### config.mk
export PLATFORM = asap7
export DESIGN_NAME = window_convolve
export DESIGN_NICKNAME = d
export VERILOG_FILES = /design/src/rtl/window_convolve.sv
export SDC_FILE = /design/constraint.sdc
export NUM_CORES = 2
export LEC_CHECK = 0
export BUFFER_PORTS_ARGS = -buffer_cell BUFx4_ASAP7_75t_R
export CORE_ASPECT_RATIO = 0.6
export CORE_MARGIN = 1
export CORE_UTILIZATION = 50
export CORNER = WC
export CTS_CLUSTER_SIZE = 30
export DETAILED_ROUTE_END_ITERATION = 12
export PLACE_DENSITY_LB_ADDON = 0.1
export SLEW_MARGIN = 0
export SYNTH_ARGS = -nofsm -noshare
export SYNTH_HDL_FRONTEND = slang
export SYNTH_SLANG_ARGS = --single-unit
### constraint.sdc
# times in ps, capacitances in fF
create_clock -name clk -period 1815 [get_ports clk]
set_input_delay 90.75 -clock clk [delete_from_list [all_inputs] [get_ports clk]]
set_output_delay 90.75 -clock clk [all_outputs]
set_load 3 [all_outputs]
### src/rtl/window_convolve.sv
// KxK signed-coefficient window convolution: products, sum, then round/shift/saturate
// over three registered stages. window_in packs pixel [r][c] at bits (r*K+c)*8 +: 8.
module window_convolve #(
  parameter int KERNEL_SIZE = 3,
  parameter int ROW_WIDTH   = 640,
  parameter int ROW_COUNT   = 480,
  parameter int COEF_W      = 8,
  parameter int SHIFT       = 4
) (
  input  logic                                     clk,
  input  logic                                     reset,
  input  logic [8*KERNEL_SIZE*KERNEL_SIZE-1:0]     window_in,
  input  logic                                     in_valid,
  input  logic                                     coef_we,
  input  logic [$clog2(KERNEL_SIZE*KERNEL_SIZE)-1:0] coef_addr,
  input  logic [COEF_W-1:0]                        coef_data,
  input  logic                                     abs_en,
  output logic [7:0]                               out_pixel,
  output logic                                     out_valid,
  output logic                                     frame_done
);

  localparam int TAPS   = KERNEL_SIZE * KERNEL_SIZE;
  localparam int ADDR_W = $clog2(TAPS);
  localparam int PROD_W = 8 + COEF_W + 1;
  localparam int SUM_W  = PROD_W + ADDR_W;
  localparam int COL_W  = (ROW_WIDTH > 1) ? $clog2(ROW_WIDTH) : 1;
  localparam int ROW_W  = (ROW_COUNT > 1) ? $clog2(ROW_COUNT) : 1;
  localparam int CENTRE = (KERNEL_SIZE / 2) * KERNEL_SIZE + KERNEL_SIZE / 2;
  localparam logic signed [SUM_W:0] PIX_MAX = (SUM_W+1)'(255);

  logic signed [COEF_W-1:0] coef_reg [TAPS];
  logic [COL_W-1:0] col_reg;
  logic [ROW_W-1:0] row_reg;
  logic last_col, last_row, border, last_pixel;

  logic [TAPS-1:0][PROD_W-1:0] prod_next;
  logic [TAPS-1:0][PROD_W-1:0] prod_reg;
  logic v1_reg, abs1_reg, border1_reg, last1_reg;

  logic signed [SUM_W-1:0] sum_next, sum_reg;
  logic v2_reg, abs2_reg, border2_reg, last2_reg;

  logic signed [SUM_W:0] sum_ext, norm, neg;
  logic [7:0] sat;

  // Coefficient store; a write lands on the edge, so a same-cycle window sees the old value.
  always_ff @(posedge clk) begin
    if (reset) begin
      for (int i = 0; i < TAPS; i++)
        coef_reg[i] <= (i == CENTRE) ? COEF_W'(2**SHIFT) : '0;
    end else if (coef_we && int'(coef_addr) < TAPS) begin
      coef_reg[coef_addr] <= coef_data;
    end
  end

  assign last_col   = (int'(col_reg) == ROW_WIDTH - 1);
  assign last_row   = (int'(row_reg) == ROW_COUNT - 1);
  assign border     = (int'(col_reg) < KERNEL_SIZE - 1) || (int'(row_reg) < KERNEL_SIZE - 1);
  assign last_pixel = last_col && last_row;

  always_ff @(posedge clk) begin
    if (reset) begin
      col_reg <= '0;
      row_reg <= '0;
    end else if (in_valid) begin
      if (last_col) begin
        col_reg <= '0;
        row_reg <= last_row ? '0 : row_reg + ROW_W'(1);
      end else begin
        col_reg <= col_reg + COL_W'(1);
      end
    end
  end

  genvar gi;
  generate
    for (gi = 0; gi < TAPS; gi++) begin : g_tap
      logic signed [PROD_W-1:0] pix_ext, coef_ext;
      assign pix_ext  = {{(PROD_W-8){1'b0}}, window_in[gi*8 +: 8]};
      assign coef_ext = {{(PROD_W-COEF_W){coef_reg[gi][COEF_W-1]}}, coef_reg[gi]};
      assign prod_next[gi] = pix_ext * coef_ext;
    end
  endgenerate

  // Stage 1: products plus the position/mode flags that travel with them.
  always_ff @(posedge clk) begin
    if (reset) begin
      prod_reg    <= '0;
      v1_reg      <= 1'b0;
      abs1_reg    <= 1'b0;
      border1_reg <= 1'b0;
      last1_reg   <= 1'b0;
    end else begin
      if (in_valid) prod_reg <= prod_next;
      v1_reg      <= in_valid;
      abs1_reg    <= abs_en;
      border1_reg <= border;
      last1_reg   <= in_valid && last_pixel;
    end
  end

  always_comb begin
    sum_next = '0;
    for (int i = 0; i < TAPS; i++)
      sum_next = sum_next + {{(SUM_W-PROD_W){prod_reg[i][PROD_W-1]}}, prod_reg[i]};
  end

  always_ff @(posedge clk) begin
    if (reset) begin
      sum_reg     <= '0;
      v2_reg      <= 1'b0;
      abs2_reg    <= 1'b0;
      border2_reg <= 1'b0;
      last2_reg   <= 1'b0;
    end else begin
      sum_reg     <= sum_next;
      v2_reg      <= v1_reg;
      abs2_reg    <= abs1_reg;
      border2_reg <= border1_reg;
      last2_reg   <= last1_reg;
    end
  end

  assign sum_ext = {sum_reg[SUM_W-1], sum_reg};

  generate
    if (SHIFT == 0) begin : g_noshift
      assign norm = sum_ext;
    end else begin : g_shift
      localparam logic signed [SUM_W:0] HALF = (SUM_W+1)'(2**(SHIFT-1));
      assign norm = (sum_ext + HALF) >>> SHIFT;
    end
  endgenerate

  always_comb begin
    sat = '0;
    neg = -norm;
    if (!border2_reg) begin
      if (norm[SUM_W]) begin
        if (abs2_reg) sat = (neg > PIX_MAX) ? 8'd255 : neg[7:0];
      end else if (norm > PIX_MAX) begin
        sat = 8'd255;
      end else begin
        sat = norm[7:0];
      end
    end
  end

  always_ff @(posedge clk) begin
    if (reset) begin
      out_pixel  <= '0;
      out_valid  <= 1'b0;
      frame_done <= 1'b0;
    end else begin
      out_pixel  <= v2_reg ? sat : 8'd0;
      out_valid  <= v2_reg;
      frame_done <= v2_reg && last2_reg;
    end
  end

endmodule

# Word-level counts from Yosys, hierarchy flattened
# Memory sizes are Yosys's and may differ from the RTL's.
# Index checks and enable logic that the tools add are counted.
dict set report word_totals {
  regBits 211
  ram_bits 72
  out_inout_bits 10
  elab_cells 75
  memories 1
}
# name words width rd rd_clocked_by_memory_dff wr line
set memory_table {}
lappend memory_table {coef_reg 9 8 9 0 9 32} ;# logic signed [COEF_W-1:0] coef_reg [TAPS];
dict set report classes {
  addsub 12
  mul 9
  order_cmp 5
  n_eq_ne 2
  mux 14
  bitwise 1
  n_reduce_logical 8
}
# operator n
set ops {}
lappend ops {{$mul 9x8->17} 9}
lappend ops {{$add 21x21->21} 4}
lappend ops {{$mux 8} 5}
lappend ops {{$add 21x5->22 const B} 1}
lappend ops {{$gt 22x9->1 const B} 1}
lappend ops {{$neg 18->22} 1}
lappend ops {{$add 20x17->21} 1}
lappend ops {{$add 19x17->20} 1}
lappend ops {{$add 18x17->19} 1}
lappend ops {{$add 17x17->18} 1}
lappend ops {{$gt 18x9->1 const B} 1}
lappend ops {{$add 10x1->10 const B} 1}
lappend ops {{$eq 10x10->1 const B} 1}
lappend ops {{$lt 10x2->1 const B} 1}
lappend ops {{$mux 10} 1}
lappend ops {{$add 9x1->9 const B} 1}
lappend ops {{$eq 9x7->1 const B} 1}
lappend ops {{$lt 9x2->1 const B} 1}
lappend ops {{$mux 9} 1}
lappend ops {{$reduce_or 8->1} 1}
lappend ops {{$mux 1} 6}
lappend ops {{$logic_and 1x1->1} 4}
lappend ops {{$lt 4x4->1 const B} 1}
lappend ops {{$mux 4} 1}
lappend ops {{4 further kinds} 4}

# Depth between registers and ports, before layout
dict set report depth {
  word_depth 8
  depth_mapped 23
  depth_no_buf 22
}

# Worst setup path after synthesis
# No wires, ideal clock.
dict set report synth_timing {
  path_type {reg2reg}
  startpoint {mem coef_reg[2][6]}
  endpoint {reg prod_reg[48] (netlist bit)}
  setup_time_ps 27.6
  t_arrival_ps 1072.5
  required_time_ps 1787.4
  setup_slack_ps 714.9
  stages_incl_launch_ff 21
  synth_period_minus_slack_ps 1100.1
  path_cell_list {DFFHQNx1 -> INVx1 -> AND2x2 -> FAx1 -> INVx1 -> FAx1 -> INVx1 -> FAx1 -> INVx1 -> FAx1 -> OA211x2 -> AO21x1 -> OR2x2 -> OA21x2 -> OA21x2 -> OAI22x1 -> MAJx2 -> MAJx2 -> OR2x2 -> AO32x1 -> BUFx2}
}
# item line
set synth_rtl {}
lappend synth_rtl {{start, declared} 32}
lappend synth_rtl {{end signal, assigned} 95} ;# if (in_valid) prod_reg <= prod_next;
lappend synth_rtl {{end, declared} 38} ;# logic [TAPS-1:0][PROD_W-1:0] prod_reg;

# Worst setup path after layout
dict set report layout_timing {
  startpoint {reg prod_reg[71] (netlist bit)}
  endpoint {reg sum_reg[20]}
}
dict set report layout_via {
  elab_chain_len 5
}
# item line
set layout_lines {}
lappend layout_lines {{$add 20x17->21} 106} ;# sum_next = sum_next + {{(SUM_W-PROD_W){prod_reg[i][PROD_W-1]}}, prod_reg[i]};
lappend layout_lines {{$add 21x21->21 (4 in a row)} 106}
lappend layout_lines {{end signal, assigned} 117} ;# sum_reg <= sum_next;
lappend layout_lines {{end, declared} 41} ;# logic signed [SUM_W-1:0] sum_next, sum_reg;
# No other way between the ends.
# A chain may end at the register's enable or synchronous reset.

==> metrics.txt <==
Worst Hold Class in -> reg; Post-Syn Area per Cell roughly 0.12 µm²; RSZ-0062 raised after global routing no; area of the die 0.00104 mm²; Synth Flop Type DFFHQNx1; crit path max fanout 4; placed insts ~3900; DR pass1 iterations 5; P_leak around 6400 nW; CTS max path bufs 3; Buf/Inv on CP 3; Vias per Instance 7.55; Net Switching between 0.0001 and 0.00015 W; worst setup margin 643 ps; area of the multi-input gates 324 µm²; worst r2r src prod_reg[71]; Comb pwr share ~36%; CTS root buffer BUFx8; synthesized flop and latch total approximately 270; R2R depth 18; core box area about 900 µm²; Power, Total 0.000412 W; fmax around 850 MHz; # Post-CTS Setup Buffers 0; number of global-route vias before repair ~26000; ANT nets after route 0; DRC 0; synthesized area 455 µm²; critical path startpoint category register; CP Cell Sequence INVx1 > FAx1 > FAx1 > FAx1 > INVx1 > FAx1 > INVx1 > FAx1 > MAJx2 > MAJx2 > AO221x1 > OA21x2 > OA211x2 > MAJx2 > MAJx2 > AND2x2 > MAJx2 > OA21x2; hold depth 2; final setup violation count 0; Worst path top cell family by delay adder cells; setup slack, reg-to-reg approximately 640 ps; GRT overflow 0; H-tree depth 1; cts bufs inserted 17; PwrDens 893 mW/mm²; Max stage delay on crit path roughly 140 ps; Hold Path Sink abs1_reg; Mapped Nets about 4400; number of I/O pins 99; row cnt 86; CTS Sinks approximately 270; CP Capture Type register; Flop pwr share 38.0%; critical path type reg -> reg; Avg WL per Cell between 2 and 3 µm; global-route wire length before repair 15.2 mm; register area 79.3 µm²; pre-CTS WS roughly 650 ps; status finished, final reports clean; clock transition at the registers of the reported paths roughly 24 ps; setup_tns 0 ps; clock power share 25.8%; largest net degree at the start of global routing 77; Starting Density about half; cells after synthesis approximately 3900; Hold Path Origin abs_en; max reg flops between 100 and 150; die width about 41 µm; Antenna Cells 0; Final HPWL DP between 8 and 9 mm; crit path DAT roughly 1300 ps; worst endpoint required time around 1900 ps; via count about 30000; Non-Filler Instances a little under 4000; I/O Buffers slightly below 100; slew margin rel. between 10% and 20%; hold_buf cts 0; sequential fraction of the synthesis area between 10% and 20%; P_int around 0.00027 W; Tot GR Track Use a little under an eighth; Chip Height between 20 and 30 µm; Final Wtd Congestion ~0.60; Slew @ Worst Pin about 280 ps; Clk Latency, worst-skew pair ~130 ps; routed wire length approximately 9.9 mm; Unique masters post-synth 39; peak supply drop between 0.6 and 0.7 mV; synthesis-to-layout area growth 1.47%; Final Max Tran Viols 0; part of the cycle the worst path needs 64.6%; switching share of total power between 30% and 40%; final clock skew between 10 and 15 ps; fraction of layout cells with a size suffix above 1 about 37%; fraction of registers with async set/reset 0%; Layout Nets ~4300; Final min period ~1200 ps; initial DRC count just under 800; final number of hold-violating endpoints 0; synth warn 1; post-CTS sizing 0; max cap viols 0; FILL cells ~4800; r2r endpoint sum_reg[20]; slowest cell on the critical path FAx1; TritonCTS clock tree built
area by class of cell:
type	count	area share [%]
sequential	272	17.2
tap	216	1.36
clock buffer	23	1.23
multi-input combinational	2560	70.1
timing repair buffer	110	2.39
clock inverter	6	0.322
inverter	780	7.40
power groups by stage:
stage,clock (W),sequential [W],combinational [W]
floorplan,0,0.000160,0.000131
global placement,0,0.000161,0.000150
detailed placement,0,0.000161,0.000149
CTS,0.000107,0.000157,0.000150
global route,0.000112,0.000157,0.000157
finish,0.000106,0.000157,0.000149
routing by layer:
layer	vias up	track usage (%)	wire length, µm
M6	0	0	5
M1	10700	-	-
M4	97	3.84	1300
M3	1767	17.9	3850
M2	17400	34.8	4640
M5	4	1.06	133
M7	-	0	0
how the worst max path moves through the flow:
stage | start | endpoint | depth (start not counted)
2_1_floorplan | coef_reg[2][6] | prod_reg[48] | 20
3_3_place_gp | coef_reg[2][7] | prod_reg[48] | 18
3_5_place_dp | coef_reg[2][7] | prod_reg[48] | 18
4_1_cts | coef_reg[2][7] | prod_reg[49] | 18
5_1_grt | coef_reg[2][7] | prod_reg[48] | 18
6_report | prod_reg[71] | sum_reg[20] | 18
logic make-up (layout without fill, tap and decap cells):
kind of cell | after synthesis | count (layout) | share of synthesized area (%)
buf+inv | 1025 | 919 | 11.4
flops | 272 | 272 | 17.4
xor+xnor | 378 | 378 | 13.3
compound gates | 552 | 552 | 13.7
fa+ha+maj | 561 | 561 | 23.2
simple gates | 1069 | 1069 | 21.0
stage by stage:
step           util, %  cell area [µm²]  hold slack (ps)
2_1_floorplan        -              455             71.7
3_3_place_gp      50.3              455             71.9
3_5_place_dp      50.3              455             72.3
4_1_cts           51.1              462             1.40
5_1_grt           51.1              462            0.475
6_report          51.1              462             8.49
placed cells by master (no fill, tap or decap), types with 60 or more instances in the layout:
master and n:
AND2x2 407, AND3x1 102, AO21x1 114, BUFx4 97
DFFHQNx1 272, FAx1 439, INVx1 777, MAJx2 122
NAND2x1 195, NOR2x1 173, OA211x2 128, OA21x2 124
OAI21x1 62, OR2x2 60, OR3x1 61, XNOR2x2 276
XOR2x2 102
worst register-to-register path, stage delays in order (launching register included):
cell and delay [ps]:
DFFHQNx1 75, INVx1 33, FAx1 105, FAx1 111
FAx1 72, INVx1 30, FAx1 143, INVx1 51
FAx1 56, MAJx2 61, MAJx2 47, AO221x1 57
OA21x2 50, OA211x2 60, MAJx2 48, MAJx2 46
AND2x2 33, MAJx2 43, OA21x2 37
Yosys cell counts (all sizes together), types with 61 or more instances:
cell | instances | area, µm²
AND2 | 407 | 35.6
AND3 | 102 | 8.92
AO21 | 114 | 9.97
BUF | 245 | 17.9
DFFHQN | 272 | 79.3
FA | 439 | 89.6
INV | 780 | 34.1
MAJ | 122 | 16.0
NAND2 | 195 | 17.1
NOR2 | 173 | 15.1
OA21 | 124 | 12.7
OA211 | 128 | 14.9
OAI21 | 62 | 7.23
OR3 | 61 | 5.34
XNOR2 | 276 | 44.3
XOR2 | 102 | 16.4
Note: power is estimated with default switching activity, not from simulation.
